**src/rtl/prog_loader_pkg.sv**
```systemverilog
// Shared constants for the UART program loader: FSM encodings and parameter defaults.
package prog_loader_pkg;

    localparam logic [2:0] ST_IDLE = 3'd0;
    localparam logic [2:0] ST_LEN  = 3'd1;
    localparam logic [2:0] ST_DATA = 3'd2;
    localparam logic [2:0] ST_CSUM = 3'd3;
    localparam logic [2:0] ST_DONE = 3'd4;
    localparam logic [2:0] ST_ERR  = 3'd5;

    localparam logic [1:0] RX_IDLE  = 2'd0;
    localparam logic [1:0] RX_START = 2'd1;
    localparam logic [1:0] RX_DATA  = 2'd2;
    localparam logic [1:0] RX_STOP  = 2'd3;

    localparam logic [7:0] SYNC_BYTE_DEF    = 8'hA5;
    localparam int         CLKS_PER_BIT_DEF = 434;

endpackage

```
**src/rtl/prog_loader_if.sv**
```systemverilog
// Loader-side bus: BRAM port B writes, CPU control, status and FSM state for observation.
interface prog_loader_if #(parameter int ADDR_W = 11);

    logic [ADDR_W-1:0] ram_addr;
    logic [7:0]        ram_data;
    logic              ram_we;
    logic              cpu_hold;
    logic              cpu_restart;
    logic              load_done;
    logic              load_err;
    logic [7:0]        byte_cnt;
    logic [2:0]        state;
    logic [1:0]        rx_state;

    modport master (
        output ram_addr, ram_data, ram_we, cpu_hold, cpu_restart,
               load_done, load_err, byte_cnt, state, rx_state
    );

    modport slave (
        input ram_addr, ram_data, ram_we, cpu_hold, cpu_restart,
              load_done, load_err, byte_cnt, state, rx_state
    );

endinterface

```
**src/rtl/prog_loader_uart_rx_byte.sv**
```systemverilog
// 8N1 UART receiver: 2-flop synchroniser, false-start rejection, mid-bit sampling, stop-bit check.
module uart_rx_byte
    import prog_loader_pkg::*;
#(
    parameter int CLKS_PER_BIT = CLKS_PER_BIT_DEF
) (
    input  logic       clk,
    input  logic       rst,
    input  logic       rx,
    output logic       byte_valid,
    output logic [7:0] data,
    output logic       frame_err,
    output logic [1:0] state
);

    localparam int            CW   = $clog2(CLKS_PER_BIT) + 1;
    localparam logic [CW-1:0] FULL = CW'(CLKS_PER_BIT - 1);
    localparam logic [CW-1:0] HALF = CW'(CLKS_PER_BIT / 2 - 1);

    logic          rx_meta, rx_sync, rx_prev;
    logic [CW-1:0] cnt;
    logic [2:0]    bit_idx;
    logic [7:0]    shreg;

    always_ff @(posedge clk) begin
        if (rst) begin
            rx_meta <= 1'b1;
            rx_sync <= 1'b1;
            rx_prev <= 1'b1;
        end else begin
            rx_meta <= rx;
            rx_sync <= rx_meta;
            rx_prev <= rx_sync;
        end
    end

    // byte_valid is a single-cycle strobe; data and frame_err are valid with it and
    // hold until the next strobe. There is no back-pressure: the consumer must take it.
    always_ff @(posedge clk) begin
        if (rst) begin
            state      <= RX_IDLE;
            cnt        <= '0;
            bit_idx    <= '0;
            shreg      <= '0;
            data       <= '0;
            frame_err  <= 1'b0;
            byte_valid <= 1'b0;
        end else begin
            byte_valid <= 1'b0;
            case (state)
                RX_IDLE: begin
                    if (rx_prev && !rx_sync) begin
                        state <= RX_START;
                        cnt   <= '0;
                    end
                end
                RX_START: begin
                    if (cnt == HALF) begin
                        cnt     <= '0;
                        bit_idx <= '0;
                        state   <= rx_sync ? RX_IDLE : RX_DATA;
                    end else begin
                        cnt <= cnt + 1'b1;
                    end
                end
                RX_DATA: begin
                    if (cnt == FULL) begin
                        cnt   <= '0;
                        shreg <= {rx_sync, shreg[7:1]};
                        if (bit_idx == 3'd7) state <= RX_STOP;
                        else                 bit_idx <= bit_idx + 3'd1;
                    end else begin
                        cnt <= cnt + 1'b1;
                    end
                end
                default: begin
                    if (cnt == FULL) begin
                        byte_valid <= 1'b1;
                        data       <= shreg;
                        frame_err  <= !rx_sync;
                        state      <= RX_IDLE;
                    end else begin
                        cnt <= cnt + 1'b1;
                    end
                end
            endcase
        end
    end

endmodule

```
**src/rtl/prog_loader.sv**
```systemverilog
// Loads a framed image (sync, length, data, checksum) from UART into program BRAM,
// holding the CPU during the load and restarting it on a good checksum.
module prog_loader
    import prog_loader_pkg::*;
#(
    parameter int          CLKS_PER_BIT = CLKS_PER_BIT_DEF,
    parameter int          ADDR_W       = 11,
    parameter logic [7:0]  SYNC_BYTE    = SYNC_BYTE_DEF,
    parameter logic [23:0] TIMEOUT_CYC  = 24'd5_000_000
) (
    input  logic           clk,
    input  logic           rst,
    input  logic           rx,
    prog_loader_if.master  bus
);

    logic        byte_valid, frame_err;
    logic [7:0]  rx_data;
    logic [1:0]  rx_state;

    uart_rx_byte #(.CLKS_PER_BIT(CLKS_PER_BIT)) u_rx (
        .clk        (clk),
        .rst        (rst),
        .rx         (rx),
        .byte_valid (byte_valid),
        .data       (rx_data),
        .frame_err  (frame_err),
        .state      (rx_state)
    );

    logic [2:0]        state;
    logic [8:0]        remain;
    logic [7:0]        csum, byte_cnt, ram_data;
    logic [23:0]       idle_cnt;
    logic [ADDR_W-1:0] ram_addr;
    logic              ram_we, cpu_hold, cpu_restart, load_done, load_err;
    logic              in_frame, timeout;

    assign in_frame = (state == ST_LEN) || (state == ST_DATA) || (state == ST_CSUM);
    assign timeout  = (idle_cnt == TIMEOUT_CYC - 24'd1);

    always_ff @(posedge clk) begin
        if (rst) begin
            state       <= ST_IDLE;
            remain      <= '0;
            csum        <= '0;
            byte_cnt    <= '0;
            idle_cnt    <= '0;
            ram_addr    <= '0;
            ram_data    <= '0;
            ram_we      <= 1'b0;
            cpu_hold    <= 1'b0;
            cpu_restart <= 1'b0;
            load_done   <= 1'b0;
            load_err    <= 1'b0;
        end else begin
            ram_we      <= 1'b0;
            cpu_restart <= 1'b0;
            idle_cnt    <= (byte_valid || !in_frame) ? 24'd0 : idle_cnt + 24'd1;
            case (state)
                ST_IDLE: begin
                    // Framing errors and non-sync bytes between frames are ignored.
                    if (byte_valid && !frame_err && rx_data == SYNC_BYTE) begin
                        state     <= ST_LEN;
                        cpu_hold  <= 1'b1;
                        load_done <= 1'b0;
                        load_err  <= 1'b0;
                        byte_cnt  <= '0;
                        csum      <= '0;
                    end
                end
                ST_LEN: begin
                    if (byte_valid) begin
                        if (frame_err) begin
                            state <= ST_ERR;
                        end else begin
                            remain <= (rx_data == 8'd0) ? 9'd256 : {1'b0, rx_data};
                            state  <= ST_DATA;
                        end
                    end else if (timeout) begin
                        state <= ST_ERR;
                    end
                end
                ST_DATA: begin
                    if (byte_valid) begin
                        if (frame_err) begin
                            state <= ST_ERR;
                        end else begin
                            ram_we   <= 1'b1;
                            ram_data <= rx_data;
                            ram_addr <= {{(ADDR_W-8){1'b0}}, byte_cnt};
                            csum     <= csum + rx_data;
                            // A 256-byte image leaves byte_cnt wrapped back to 0.
                            byte_cnt <= byte_cnt + 8'd1;
                            remain   <= remain - 9'd1;
                            if (remain == 9'd1) state <= ST_CSUM;
                        end
                    end else if (timeout) begin
                        state <= ST_ERR;
                    end
                end
                ST_CSUM: begin
                    if (byte_valid) begin
                        if (!frame_err && rx_data == csum) begin
                            state       <= ST_DONE;
                            load_done   <= 1'b1;
                            cpu_restart <= 1'b1;
                            cpu_hold    <= 1'b0;
                        end else begin
                            state <= ST_ERR;
                        end
                    end else if (timeout) begin
                        state <= ST_ERR;
                    end
                end
                ST_ERR: begin
                    // cpu_hold is left high so a partial image never runs.
                    load_err <= 1'b1;
                    state    <= ST_IDLE;
                end
                default: state <= ST_IDLE;
            endcase
        end
    end

    assign bus.ram_addr    = ram_addr;
    assign bus.ram_data    = ram_data;
    assign bus.ram_we      = ram_we;
    assign bus.cpu_hold    = cpu_hold;
    assign bus.cpu_restart = cpu_restart;
    assign bus.load_done   = load_done;
    assign bus.load_err    = load_err;
    assign bus.byte_cnt    = byte_cnt;
    assign bus.state       = state;
    assign bus.rx_state    = rx_state;

endmodule

```
**src/flat_wrapper.sv**
```systemverilog
// flat-port wrapper written by rule: the top's interface ports become plain ports
module prog_loader_flat import prog_loader_pkg::*;
#(
    parameter int          CLKS_PER_BIT = CLKS_PER_BIT_DEF,
    parameter int          ADDR_W       = 11,
    parameter logic [7:0]  SYNC_BYTE    = SYNC_BYTE_DEF,
    parameter logic [23:0] TIMEOUT_CYC  = 24'd5_000_000
)
  (clk, rst, rx, bus_ram_addr, bus_ram_data, bus_ram_we, bus_cpu_hold, bus_cpu_restart, bus_load_done, bus_load_err, bus_byte_cnt, bus_state, bus_rx_state);
  prog_loader_if #(.ADDR_W(ADDR_W)) bus_i ();
  input  logic clk;
  input  logic rst;
  input  logic rx;
  output wire logic [$bits(bus_i.ram_addr)-1:0] bus_ram_addr;
  output wire logic [$bits(bus_i.ram_data)-1:0] bus_ram_data;
  output wire logic [$bits(bus_i.ram_we)-1:0] bus_ram_we;
  output wire logic [$bits(bus_i.cpu_hold)-1:0] bus_cpu_hold;
  output wire logic [$bits(bus_i.cpu_restart)-1:0] bus_cpu_restart;
  output wire logic [$bits(bus_i.load_done)-1:0] bus_load_done;
  output wire logic [$bits(bus_i.load_err)-1:0] bus_load_err;
  output wire logic [$bits(bus_i.byte_cnt)-1:0] bus_byte_cnt;
  output wire logic [$bits(bus_i.state)-1:0] bus_state;
  output wire logic [$bits(bus_i.rx_state)-1:0] bus_rx_state;
  assign bus_ram_addr = bus_i.ram_addr;
  assign bus_ram_data = bus_i.ram_data;
  assign bus_ram_we = bus_i.ram_we;
  assign bus_cpu_hold = bus_i.cpu_hold;
  assign bus_cpu_restart = bus_i.cpu_restart;
  assign bus_load_done = bus_i.load_done;
  assign bus_load_err = bus_i.load_err;
  assign bus_byte_cnt = bus_i.byte_cnt;
  assign bus_state = bus_i.state;
  assign bus_rx_state = bus_i.rx_state;
  prog_loader #(.CLKS_PER_BIT(CLKS_PER_BIT), .ADDR_W(ADDR_W), .SYNC_BYTE(SYNC_BYTE), .TIMEOUT_CYC(TIMEOUT_CYC)) u_core (.clk(clk), .rst(rst), .rx(rx), .bus(bus_i));
endmodule
```
**config.mk**
```make
export PLATFORM = ihp-sg13g2
export DESIGN_NAME = prog_loader_flat
export DESIGN_NICKNAME = d
export VERILOG_FILES = /design/src/rtl/prog_loader_pkg.sv /design/src/rtl/prog_loader_if.sv /design/src/rtl/prog_loader_uart_rx_byte.sv /design/src/rtl/prog_loader.sv /design/src/flat_wrapper.sv
export SDC_FILE = /design/constraint.sdc
export NUM_CORES = 1
export LEC_CHECK = 0
export BUFFER_PORTS_ARGS = -buffer_cell sg13g2_buf_2
export CAP_MARGIN = 40
export CORE_AREA = 20 20 212 167
export DETAILED_ROUTE_END_ITERATION = 8
export DIE_AREA = 0 0 232 187
export REMOVE_ABC_BUFFERS = 1
export SKIP_CTS_REPAIR_TIMING = 1
export SLEW_MARGIN = 20
export SYNTH_ARGS = -nofsm -noshare
export SYNTH_HDL_FRONTEND = slang
export SYNTH_SLANG_ARGS = --single-unit
```
**constraint.sdc**
```tcl
create_clock -name clk -period 3.8 [get_ports clk]
set_input_delay 0.19 -clock clk [delete_from_list [all_inputs] [get_ports clk]]
set_output_delay 0.19 -clock clk [all_outputs]
set_load 0.01 [all_outputs]
```
### After elaboration in Yosys (flattened, before gate mapping)

Cells that the tools add are included.
W data, S select, Z words.

* bits in registers: 109
* bits of input ports: 3
* output and inout bits: 37
* word-level logic and storage cells: 146

* $add $sub $neg: 6
* eq/ne operators: 27
* multiplexer cells: 51
* bitwise operators: 5
* reduce and logical (&&, ||, !) cells: 35

Operators with widths (count)
* $mux W9: 5
* $mux W10: 4
* $mux W8: 5
* $mux W3: 11
* $pmux W8 S2: 2
* $pmux W10 S3: 1
* $add A24 B1 Y24 const B: 1
* $eq A24 B23 Y1 const B: 1
* $ne A2 B2 Y1 const B: 11
* $pmux W9 S2: 1
* $mux W2: 6
* $pmux W3 S4: 1
* $reduce_and A4 Y1: 3
* $add A10 B1 Y10 const B: 1
* $eq A10 B8 Y1 const B: 1
* $eq A10 B9 Y1 const B: 1
* $mux W1: 10
* $reduce_and A2 Y1: 5
* $reduce_and A5 Y1: 2
* $reduce_bool A2 Y1: 5
* $eq A9 B1 Y1 const B: 1
* $reduce_or A3 Y1: 3
* $sub A9 B1 Y9 const B: 1
* $add A8 B1 Y8 const B: 1
* 26 further kinds: 41

### Longest topological paths before layout

Gate-level depths: netlist (run 1).

* word-level depth: 6
* depth in mapped cells: 9
* mapped depth without buffers: 7

### By module

A second synthesis (run 1) with hierarchy kept.

* cell total of the unflattened synthesis: 697
* area total of the unflattened synthesis: 10853.1 µm²

Modules (own cells, without submodules)
* prog_loader: times used 1, cells an instance 498, area an instance 7505.6 µm², seq. area each 3576.2 µm²
* uart_rx_byte: times used 1, cells an instance 199, area an instance 3347.5 µm², seq. area each 1763.6 µm²

### Worst setup path after synthesis (run 1)

OpenSTA, ideal clock, no wires.

* kind: flip-flop to flip-flop
* from: reg u_core.idle_cnt[0]
* to: reg u_core.idle_cnt[20]
* library setup time: 0.122 ns
* data arrival time: 1.380 ns
* required time: 3.678 ns
* path slack: 2.298 ns
* stages on the path, launching flop included: 9
* buffers on the path: 2
* period minus slack after synthesis: 1.502 ns
* path through: dfrbpq_1 -> and4_1 -> buf_8 -> nand4_1 -> buf_4 -> nor4_2 -> nand4_1 -> or3_1 -> a21oi_2

* cells in the longest elaborated chain, start to end: 1

RTL lines
* from (decl): line prog_loader.sv:34 `logic [23:0] idle_cnt;`
* from (signal assigned): line prog_loader.sv:59 `idle_cnt <= (byte_valid || !in_frame) ? 24'd0 : idle_cnt + 24'd1;`
* $add A24 B1 Y24: line prog_loader.sv:59

Every way passes these cells.
A chain may end at the register's enable or synchronous reset.

### Worst setup path after layout (run 1)

* from: reg u_core.u_rx.data[6]
* to: reg u_core.byte_cnt[2] (netlist: u_core.bus.byte_cnt[2])

* cells in the longest elaborated chain, start to end: 4

RTL lines
* from (decl): line prog_loader_uart_rx_byte.sv:11 `output logic [7:0] data,`
* from (signal assigned): line prog_loader_uart_rx_byte.sv:79 `data <= shreg;`
* $eq A8 B8 Y1: line prog_loader.sv:63 `if (byte_valid && !frame_err && rx_data == SYNC_BYTE) begin`
* $logic_and A1 B1 Y1: line prog_loader.sv:63
* $ne A2 B1 Y1 (no line)
* $reduce_and A4 Y1 (no line)
* to (signal assigned): line prog_loader.sv:94 `byte_cnt <= byte_cnt + 8'd1;`
* to (decl): line prog_loader.sv:33 `logic [7:0] csum, byte_cnt, ram_data;`

Every way passes these cells.

==> results of run 1 <==
## layout make-up
| cell class | count | area share, % |
|---|---|---|
| tie | 112 | 6.59 |
| clock inverter | 3 | 0.132 |
| inverter | 24 | 1.06 |
| timing repair buffer | 80 | 5.23 |
| clock buffer | 17 | 6.07 |
| multi-input combinational | 496 | 37.6 |
| sequential | 109 | 43.3 |
## worst max path at each step
stage | start | endpoint | slack (ps) | depth (start not counted)
finish | u_core.u_rx.data[6]$_SDFFE_PP0P_ | u_core.bus.byte_cnt[2]$_SDFFE_PP0P_ | 1890 | 8
global placement | u_core.u_rx.data[6]$_SDFFE_PP0P_ | u_core.bus.byte_cnt[2]$_SDFFE_PP0P_ | 2020 | 8
CTS | u_core.u_rx.data[6]$_SDFFE_PP0P_ | u_core.bus.byte_cnt[2]$_SDFFE_PP0P_ | 1930 | 8
detailed placement | u_core.u_rx.data[6]$_SDFFE_PP0P_ | u_core.bus.byte_cnt[2]$_SDFFE_PP0P_ | 1950 | 8
floorplan | u_core.u_rx.frame_err$_SDFFE_PP0P_ | u_core.bus.byte_cnt[2]$_SDFFE_PP0P_ | 1720 | 7
global route | u_core.u_rx.data[6]$_SDFFE_PP0P_ | u_core.bus.byte_cnt[2]$_SDFFE_PP0P_ | 1720 | 8
## state kept, by name, indices dropped and copies added, names as in the netlist, 2 cells and up
register and flops:
u_core.bus.byte_cnt 8, u_core.bus.ram_data 8, u_core.idle_cnt 24, u_core.bus.state 3
u_core.bus.ram_addr 8, u_core.u_rx.cnt 10, u_core.u_rx.state 2, u_core.u_rx.bit_idx 3
u_core.remain 9, u_core.u_rx.shreg 8, u_core.u_rx.data 8, u_core.csum 8
## cells in the final DEF, fill, tap and decap left out
master / instances
dfrbpq_1: 109
tiehi: 109
nand2_1: 108
nor2_1: 86
a21oi_1: 65
buf_1: 44
o21ai_1: 41
buf_2: 36
inv_1: 27
xnor2_1: 24
nor3_1: 22
xor2_1: 17
nor4_1: 16
buf_16: 16
nand3_1: 15
a22oi_1: 13
nand4_1: 11
nand2b_1: 10
and2_1: 10
or2_1: 10
nor2b_1: 9
a21o_1: 7
or4_1: 6
nand3b_1: 5
a221oi_1: 5
and3_1: 4
and4_1: 3
mux2_1: 3
tielo: 3
or3_1: 2
nor4_2: 2
a21oi_2: 1
nor2_2: 1
buf_8: 1
## kinds of logic (layout without fill, tap and decap cells)
group | Yosys count | count (layout) | synth area share [%]
and+or+nand+nor | 320 | 320 | 25.7
AOI/OAI and AO/OA | 132 | 132 | 12.1
DFF | 109 | 109 | 50.5
buffers and inverters | 80 | 124 | 5.49
xor gates and xnor gates | 41 | 41 | 5.63
muxes | 3 | 3 | 0.515
other | 2 | 112 | 0.137
## cells in the mapped netlist (4+ instances only)
cell type | n | area [sq um]
nand4_1 | 11 | 120
buf_2 | 7 | 63.5
or2_1 | 10 | 90.7
or4_1 | 6 | 87.1
nor3_1 | 22 | 200
nand2b_1 | 10 | 90.7
inv_1 | 24 | 131
a21o_1 | 7 | 88.9
xnor2_1 | 24 | 348
nor2b_1 | 9 | 81.6
a21oi_1 | 65 | 590
nand2_1 | 108 | 784
a22oi_1 | 13 | 141
nor4_1 | 16 | 174
xor2_1 | 17 | 247
nor2_1 | 86 | 624
nand3b_1 | 5 | 63.5
and2_1 | 10 | 90.7
a221oi_1 | 5 | 72.6
nand3_1 | 15 | 136
and3_1 | 4 | 50.8
buf_1 | 46 | 334
o21ai_1 | 41 | 372
dfrbpq_1 | 109 | 5340
## per-stage QoR
step | instances | area, sq um | hold slack, ps | power (mW) | utilization (%)
after floorplan | 741 | 10900 | 243 | 1.65 | -
after global placement | 821 | 11600 | 270 | 1.69 | 42.1
after detailed placement | 821 | 11600 | 276 | 1.69 | 42.1
after CTS | 841 | 12300 | 42.3 | 2.66 | 44.9
after global routing | 841 | 12300 | 32.0 | 2.71 | 44.9
final | 841 | 12300 | 57.1 | 2.63 | 44.9
## worst reg2reg max path, stage delays in order, from the launching register on
cell      delay [ps]
dfrbpq_1         250
or4_1            260
nor4_1           350
a21oi_1          360
buf_1            220
nor3_1           140
a21o_1           100
a22oi_1           60
nor2_1            60
## power breakdown
group	internal [mW]	switching [mW]
registers	1.57	0.00940
logic	0.0323	0.0717
clock network	0.632	0.322
## per-layer routing
metal / vias up / routed length (um)
Metal4: 2 / 300
Metal1: 2579 / -
Metal5: - / 32
Metal3: 53 / 9410
Metal2: 2074 / 8440
==> impl_metrics.py, run 1 <==
metrics = {
    "grt": {
        "grt-ovfl-total": 0,
        "grt.metal3_usage_pct": 10.7,
        "metal4_usage_pct": 0,
        "use_metal2_pct": 12.2,
        "antenna_found_initial": 0,
        "grtUsageTotal_pct": 5.68,
        "first_global_vias": 4862,
        "grt.busiest_layer": "Metal2",
        "grt_max_degree": 17,
        "grt_first_pass_wirelength_um": 29200,
    },
    "timing": {
        "min_period_ps": 1910,
        "setup_ws_ps": 1890,
        "finalHoldViolCount": 0,
        "clock_skew_ps": 11.7,
        "fin_setup_tns_ps": 0,
        "clock.fmax_ghz": 0.524,
        "max_slew_margin_pct": 83.0,
        "worst_pin_slew_ps": 427,
        "finalSetupViolCount": 0,
        "rsz0062_at_grt": "no",
        "drv_fanout": 1,
        "maxSlewViolCount": 0,
        "fin_crit_sh_pct": 50.2,
    },
    "synthesis": {
        "ys_seq_area_share_pct": 50.5,
        "yosys_warnings": 1,
        "synth_flop_cell": "dfrbpq_1",
        "synth_area_sq_mm": 0.0106,
        "netlist_instances": 687,
        "ys_types": 34,
        "avgSynthCellArea_sq_um": 15.4,
        "ys_ff_latch": 109,
    },
    "placement": {
        "dpl_worst_slack_ps": 1950,
        "port_buffers": 36,
        "hpwl_um": 14200,
        "gp_congestion": 0.492,
    },
    "final_layout": {
        "drive_above_1_share_pct": 6.78,
        "final_net_count": 843,
        "n_antenna_cell": 0,
        "syn_to_final_growth_pct": 16.6,
        "seq_area_sq_mm": 0.00534,
        "fillCellCount": 1685,
        "multi_input_area_sq_mm": 0.00464,
    },
    "routing": {
        "first_pass_iters": 4,
        "ant_nets": 0,
        "wirelength_um": 18200,
        "dr_total_vias": 4708,
        "drc_errors": 0,
        "avgViaCountPerCell": 5.60,
        "drt_iter0_markers": 142,
        "wl_per_cell_um": 21.6,
    },
    "critical_path": {
        "start_kind": "flip-flop",
        "slowest_delay_ps": 350,
        "r2r_slack_ps": 1890,
        "r2r_cells": 8,
        "end_kind": "flip-flop",
        "r2r-start": "u_core.u_rx.data[6]$_SDFFE_PP0P_",
        "crit_buf_inv": 1,
        "crit_chain": "or4_1 > nor4_1 > a21oi_1 > buf_1 > nor3_1 > a21o_1 > a22oi_1 > nor2_1",
        "crit_path_top_delay_cell": "nor4_1",
        "arrival_ps": 2080,
        "path_max_fanout": 8,
        "critPathKind": "flip-flop to flip-flop",
        "r2r-end": "u_core.bus.byte_cnt[2]$_SDFFE_PP0P_",
        "crit_required_ps": 3970,
        "critical_path.top_delay_family": "simple AND/OR/NAND/NOR gates",
    },
    "worst_hold_path": {
        "min_to": "u_core.u_rx.rx_meta$_SDFF_PP1_",
        "min-delay-start": "rx",
        "min_delay_path_depth": 2,
        "min_path_type": "input pin to flip-flop",
    },
    "die": {
        "fp.dieW_um": 232,
        "num_rows": 38,
        "start_util_pct": 38.5,
        "core_area_sq_mm": 0.0275,
        "tap_cells": 0,
        "die_area_sq_mm": 0.0434,
        "die_h_um": 187,
        "num_io_pins": 40,
    },
    "pwr": {
        "p_per_area_mw_per_mm2": 213,
        "peakVddDrop_v": 0.00653,
        "leakagePower_nw": 992,
    },
    "clock_tree": {
        "htree_levels": 4,
        "numCtsBuffers": 17,
        "root_buffer": "buf_8",
        "cts_tree": "built",
        "clock-sinks": 109,
        "path_clk_slew_ps": 30,
        "cts_buffer_depth": 2,
        "clock_latency_ps": 300,
    },
    "status": {
        "violations": "fanout limit",
        "status": "complete, but fails checks",
    },
    "flow_run": {
        "max_cap_viol_count": 0,
    },
}
Note: power is estimated with default switching activity, not from simulation.
==> inputs of run 2 (changes only) <==
Clock period 3.8 ns to 1.9 ns, I/O delays scaled along.
==> run 2 against run 1 <==
The flow still finishes with violations (fanout limit). First-iteration DRC count up 36%. Power up 100%. Sequential cell count unchanged. Global-route usage up 0.072 points. Clock-buffer cell count unchanged. Sequential share of layout area down 0.26 points. Final cell count up 0.83%. Via count up 0.87%. Sequential power up 100%. Critical endpoint is now u_core.idle_cnt[20]$_SDFF_PP0_.
==> impl_metrics.py, run 2 (synthesized netlist as in run 1, its figures left out) <==
metrics = {
    "grt": {
        "grt_max_degree": 17,
        "grt_first_pass_wirelength_um": 29500,
        "grt-ovfl-total": 0,
        "grtUsageTotal_pct": 5.76,
        "first_global_vias": 4998,
        "antenna_found_initial": 0,
    },
    "critical_path": {
        "r2r_slack_ps": 310,
        "arrival_ps": 1760,
        "critPathLaunch": "u_core.idle_cnt[0]$_SDFF_PP0_",
        "critPathKind": "flip-flop to flip-flop",
        "path_max_fanout": 5,
        "r2r_cells": 6,
        "slowest_delay_ps": 300,
        "start_kind": "flip-flop",
        "path_common_cell": "nand4_1",
        "crit_chain": "and4_1 > nand4_1 > nor4_2 > nand4_1 > or3_1 > a21oi_2",
        "r2r-start": "u_core.idle_cnt[0]$_SDFF_PP0_",
        "crit_path_top_delay_cell": "nand4_1",
        "crit_required_ps": 2070,
        "r2r-end": "u_core.idle_cnt[20]$_SDFF_PP0_",
        "end_kind": "flip-flop",
        "endpoint": "u_core.idle_cnt[20]$_SDFF_PP0_",
    },
    "timing": {
        "finalHoldViolCount": 0,
        "finalSetupViolCount": 0,
        "clock_skew_ps": 7.75,
        "clock.fmax_ghz": 0.630,
        "rsz0062_at_grt": "no",
        "max_slew_margin_pct": 84.3,
        "fin_setup_tns_ps": 0,
        "maxSlewViolCount": 0,
        "worst_pin_slew_ps": 394,
        "fin_crit_sh_pct": 83.6,
        "min_period_ps": 1590,
        "drv_fanout": 1,
    },
    "placement": {
        "gp_congestion": 0.491,
        "port_buffers": 36,
        "hpwl_um": 14000,
        "postPlaceCellArea_sq_mm": 0.0116,
    },
    "clock_tree": {
        "htree_levels": 4,
        "clock_latency_ps": 300,
        "path_clk_slew_ps": 30,
        "numCtsBuffers": 17,
        "root_buffer": "buf_8",
        "cts_tree": "built",
        "clock-sinks": 109,
        "cts_buffer_depth": 2,
    },
    "die": {
        "num_io_pins": 40,
        "core_area_sq_mm": 0.0275,
        "start_util_pct": 38.5,
        "die_h_um": 187,
        "tap_cells": 0,
        "fp.dieW_um": 232,
        "die_area_sq_mm": 0.0434,
        "num_rows": 38,
    },
    "pwr": {
        "leakagePower_nw": 998,
        "peakVddDrop_v": 0.0386,
        "p_total_mw": 5.28,
        "p_per_area_mw_per_mm2": 425,
    },
    "status": {
        "status": "complete, but fails checks",
        "violations": "fanout limit",
    },
    "routing": {
        "first_pass_iters": 4,
        "wirelength_um": 18200,
        "drc_errors": 0,
        "avgViaCountPerCell": 5.60,
        "ant_nets": 0,
        "dr_total_vias": 4749,
        "wl_per_cell_um": 21.5,
        "drt_iter0_markers": 193,
    },
    "final_layout": {
        "syn_to_final_growth_pct": 17.3,
        "drive_above_1_share_pct": 7.08,
        "final_net_count": 850,
        "top_register": "u_core.idle_cnt",
        "largest_reg_flops": 24,
        "reg.largest.list": "u_core.idle_cnt x24, u_core.u_rx.cnt x10, u_core.remain x9",
        "finalInstanceArea_sq_mm": 0.0124,
        "layout_common_cells": "dfrbpq_1 (109), tiehi (109), nand2_1 (108)",
        "n_antenna_cell": 0,
    },
    "worst_hold_path": {
        "min_path_type": "flip-flop to flip-flop",
    },
    "flow_run": {
        "max_cap_viol_count": 0,
    },
}
run 2: cell types whose count changed in the layout (fill, tap and decap cells not counted), sizes merged:
cell	previous run	this run
buf	97	102
dlygate4sd3	0	2
run 2: per-layer routing:
layer / track usage [%] / vias up / share of wire (%) / wire length [um]
Metal5: 0 / - / 0 / 0
Metal4: 0 / 0 / 0.94 / 172
Metal3: 11.0 / 49 / 53 / 9700
Metal1: - / 2593 / - / -
Metal2: 12.2 / 2107 / 46 / 8340
run 2: critical path, delay by kind of cell, from the launching register on:
kind / cells / cell delay [ps]
AO/OA/AOI/OAI: 1 / 60
AND/OR/NAND/NOR: 5 / 1180
flip-flops: 1 / 220
run 2: worst min path at each step:
stage,startpoint,endpoint,slack [ps],depth (start not counted)
global route,rx,u_core.u_rx.rx_meta$_SDFF_PP1_,290,3
CTS,rx,u_core.u_rx.rx_meta$_SDFF_PP1_,-60,2
global placement,rx,u_core.u_rx.rx_meta$_SDFF_PP1_,260,2
detailed placement,rx,u_core.u_rx.rx_meta$_SDFF_PP1_,260,2
floorplan,rst,u_core.bus.byte_cnt[6]$_SDFFE_PP0P_,150,1
finish,u_core.u_rx.rx_meta$_SDFF_PP1_,u_core.u_rx.rx_sync$_SDFF_PP1_,280,1
run 2: power breakdown:
part           total, mW  switching, mW  internal, mW
registers           3.15         0.0222          3.13
clock network       1.92          0.655          1.26
logic              0.205          0.138        0.0674
run 2: layout make-up:
type,instances,area [sq um]
clock buffers,17,749
clock inverters,3,16.3
fillers,1639,15100
inverters,24,131
multi-input cells,496,4640
flip-flops and latches,109,5340
tie cells,112,813
repair buffers,87,720
run 2: stage by stage:
step,std cells,hold WS [ps],setup WS [ps],util (%)
finish,848,283,312,45.1
global route,848,293,153,45.1
CTS,846,-57.9,295,45.0
detailed placement,826,262,313,42.2
global placement,826,262,337,42.2
floorplan,741,148,-176,-
==> inputs of run 3 (changes only) <==
Clock period 1.9 ns to 1.4 ns, I/O delays scaled along.
==> run 3 against run 2 <==
The run still ends with fanout limit unresolved. Combinational power grew 43%. Die area unchanged. Worst hold slack worse by 190 ps. Via count grew 4.4%. Final cell count up 4.2%. Core utilization up 1.5 points. Clock-buffer cell count unchanged. Worst setup slack got worse by 290 ps. Sequential share of layout area is 1.3 points lower. Final area up 3.3%. Critical path type unchanged. Critical endpoint is now u_core.u_rx.bit_idx[1]$_SDFFE_PP0P_.
==> impl_metrics.py, run 3 (synthesized netlist as in run 1, its figures left out) <==
metrics = {
    "routing": {
        "drt-metal2-wl_um": 8860,
        "wl_per_cell_um": 21.0,
        "drt_iter0_markers": 161,
        "drc_errors": 0,
        "wirelength_um": 18500,
        "wl_metal4_um": 286,
        "ant_nets": 0,
        "dr_total_vias": 4957,
        "wl_metal3_um": 9400,
        "first_pass_iters": 4,
        "avgViaCountPerCell": 5.61,
    },
    "worst_hold_path": {
        "min_delay_path_depth": 3,
        "min_path_type": "input pin to flip-flop",
    },
    "die": {
        "num_rows": 38,
        "num_io_pins": 40,
        "start_util_pct": 38.5,
        "fp.dieW_um": 232,
        "die_area_sq_mm": 0.0434,
        "core_area_sq_mm": 0.0275,
        "tap_cells": 0,
        "die_h_um": 187,
    },
    "grt": {
        "grt_max_degree": 17,
        "antenna_found_initial": 0,
        "grt-ovfl-total": 0,
        "grtUsageTotal_pct": 5.73,
        "first_global_vias": 5124,
        "grt_first_pass_wirelength_um": 29800,
    },
    "final_layout": {
        "n_antenna_cell": 0,
        "top_register": "u_core.idle_cnt",
        "drive_above_1_share_pct": 10.7,
        "final_net_count": 886,
        "reg.largest.list": "u_core.idle_cnt x24, u_core.u_rx.cnt x10, u_core.remain x9",
        "layout_common_cells": "tiehi (109), nand2_1 (105), dfrbpq_1 (105)",
        "largest_reg_flops": 24,
        "syn_to_final_growth_pct": 21.2,
        "final_common_cell": "tiehi",
    },
    "critical_path": {
        "end_kind": "flip-flop",
        "crit_required_ps": 1580,
        "critPathKind": "flip-flop to flip-flop",
        "r2r_cells": 8,
        "start_kind": "flip-flop",
        "arrival_ps": 1560,
        "path_max_fanout": 5,
    },
    "timing": {
        "maxSlewViolCount": 0,
        "finalSetupViolCount": 0,
        "clock_skew_ps": 9.82,
        "fin_setup_tns_ps": 0,
        "finalHoldViolCount": 0,
        "fin_crit_sh_pct": 98.6,
        "hold_slack_ps": 94.6,
        "drv_fanout": 1,
        "clock.fmax_ghz": 0.724,
        "min_period_ps": 1380,
        "rsz0062_at_grt": "yes",
        "worst_pin_slew_ps": 250,
        "max_slew_margin_pct": 90.0,
    },
    "clock_tree": {
        "root_buffer": "buf_8",
        "cts_tree": "built",
        "path_clk_slew_ps": 30,
        "numCtsBuffers": 17,
        "clock_latency_ps": 300,
        "htree_levels": 4,
        "clock-sinks": 109,
        "cts_buffer_depth": 2,
    },
    "pwr": {
        "leakagePower_nw": 973,
        "peakVddDrop_v": 0.00671,
        "p_per_area_mw_per_mm2": 559,
    },
    "flow_run": {
        "max_cap_viol_count": 0,
    },
    "placement": {
        "gp_congestion": 0.490,
        "hpwl_um": 14000,
        "port_buffers": 36,
    },
    "status": {
        "status": "complete, but fails checks",
        "violations": "fanout limit",
    },
}
run 3: cell types whose count changed in the layout (fill, tap and decap cells not counted), moves of 3 or more:
cell and change:
dfrbpq_1 -4, nand2_2 +3, dfrbpq_2 +4, buf_2 +12, a21oi_2 +3, a21oi_1 -3
buf_1 +20, buf_4 +3, nand2_1 -3
run 3: area by class of cell:
cell class,count,area [sq um]
tie,112,813
timing repair buffer,123,1050
clock buffer,17,749
multi-input combinational,496,4720
fill,1643,14700
clock inverter,3,16.3
sequential,109,5350
inverter,24,132
run 3: stage by stage:
step | setup slack (ps) | power (mW) | utilization, % | cell area, sq um | instances
4_1_cts | 27.2 | 7.21 | 45.9 | 12600 | 876
5_1_grt | -71.0 | 7.37 | 46.6 | 12800 | 884
3_3_place_gp | 54.7 | 4.59 | 43.1 | 11900 | 856
6_report | 19.2 | 7.17 | 46.6 | 12800 | 884
2_1_floorplan | -676 | 4.49 | - | 10900 | 741
3_5_place_dp | 35.6 | 4.59 | 43.1 | 11900 | 856
run 3: critical path, cell delays in order, from the launching register on:
cell and delay (ps):
dfrbpq_2 200, nand3b_1 170, nor4_2 230, buf_1 130, inv_2 40, a221oi_1 170
o21ai_1 130, o21ai_1 110, a21oi_1 70
run 3: worst paths after layout:
kind                                        start  slack [ps]                                   to
hold reg to reg    u_core.u_rx.rx_meta$_SDFF_PP1_         280       u_core.u_rx.rx_sync$_SDFF_PP1_
setup / recovery  u_core.u_rx.cnt[6]$_SDFFE_PP0P_          20  u_core.u_rx.bit_idx[1]$_SDFFE_PP0P_
setup reg to reg  u_core.u_rx.cnt[6]$_SDFFE_PP0P_          20  u_core.u_rx.bit_idx[1]$_SDFFE_PP0P_
hold / removal                                rst          90     u_core.u_rx.data[0]$_SDFFE_PP0P_
run 3: routing by layer:
metal   GRT usage [%]  part of all wire [%]  vias up
Metal5              0                     0        -
Metal4         0.0208                   1.5        0
Metal3           10.7                    51       79
Metal2           12.4                    48     2202
Metal1              -                     -     2676
run 3: power breakdown:
| part | switching (mW) | total [mW] | internal, mW |
|---|---|---|---|
| combinational | 0.197 | 0.293 | 0.0961 |
| clock | 0.881 | 2.60 | 1.72 |
| sequential | 0.0294 | 4.28 | 4.25 |
| total | 1.11 | 7.17 | 6.06 |
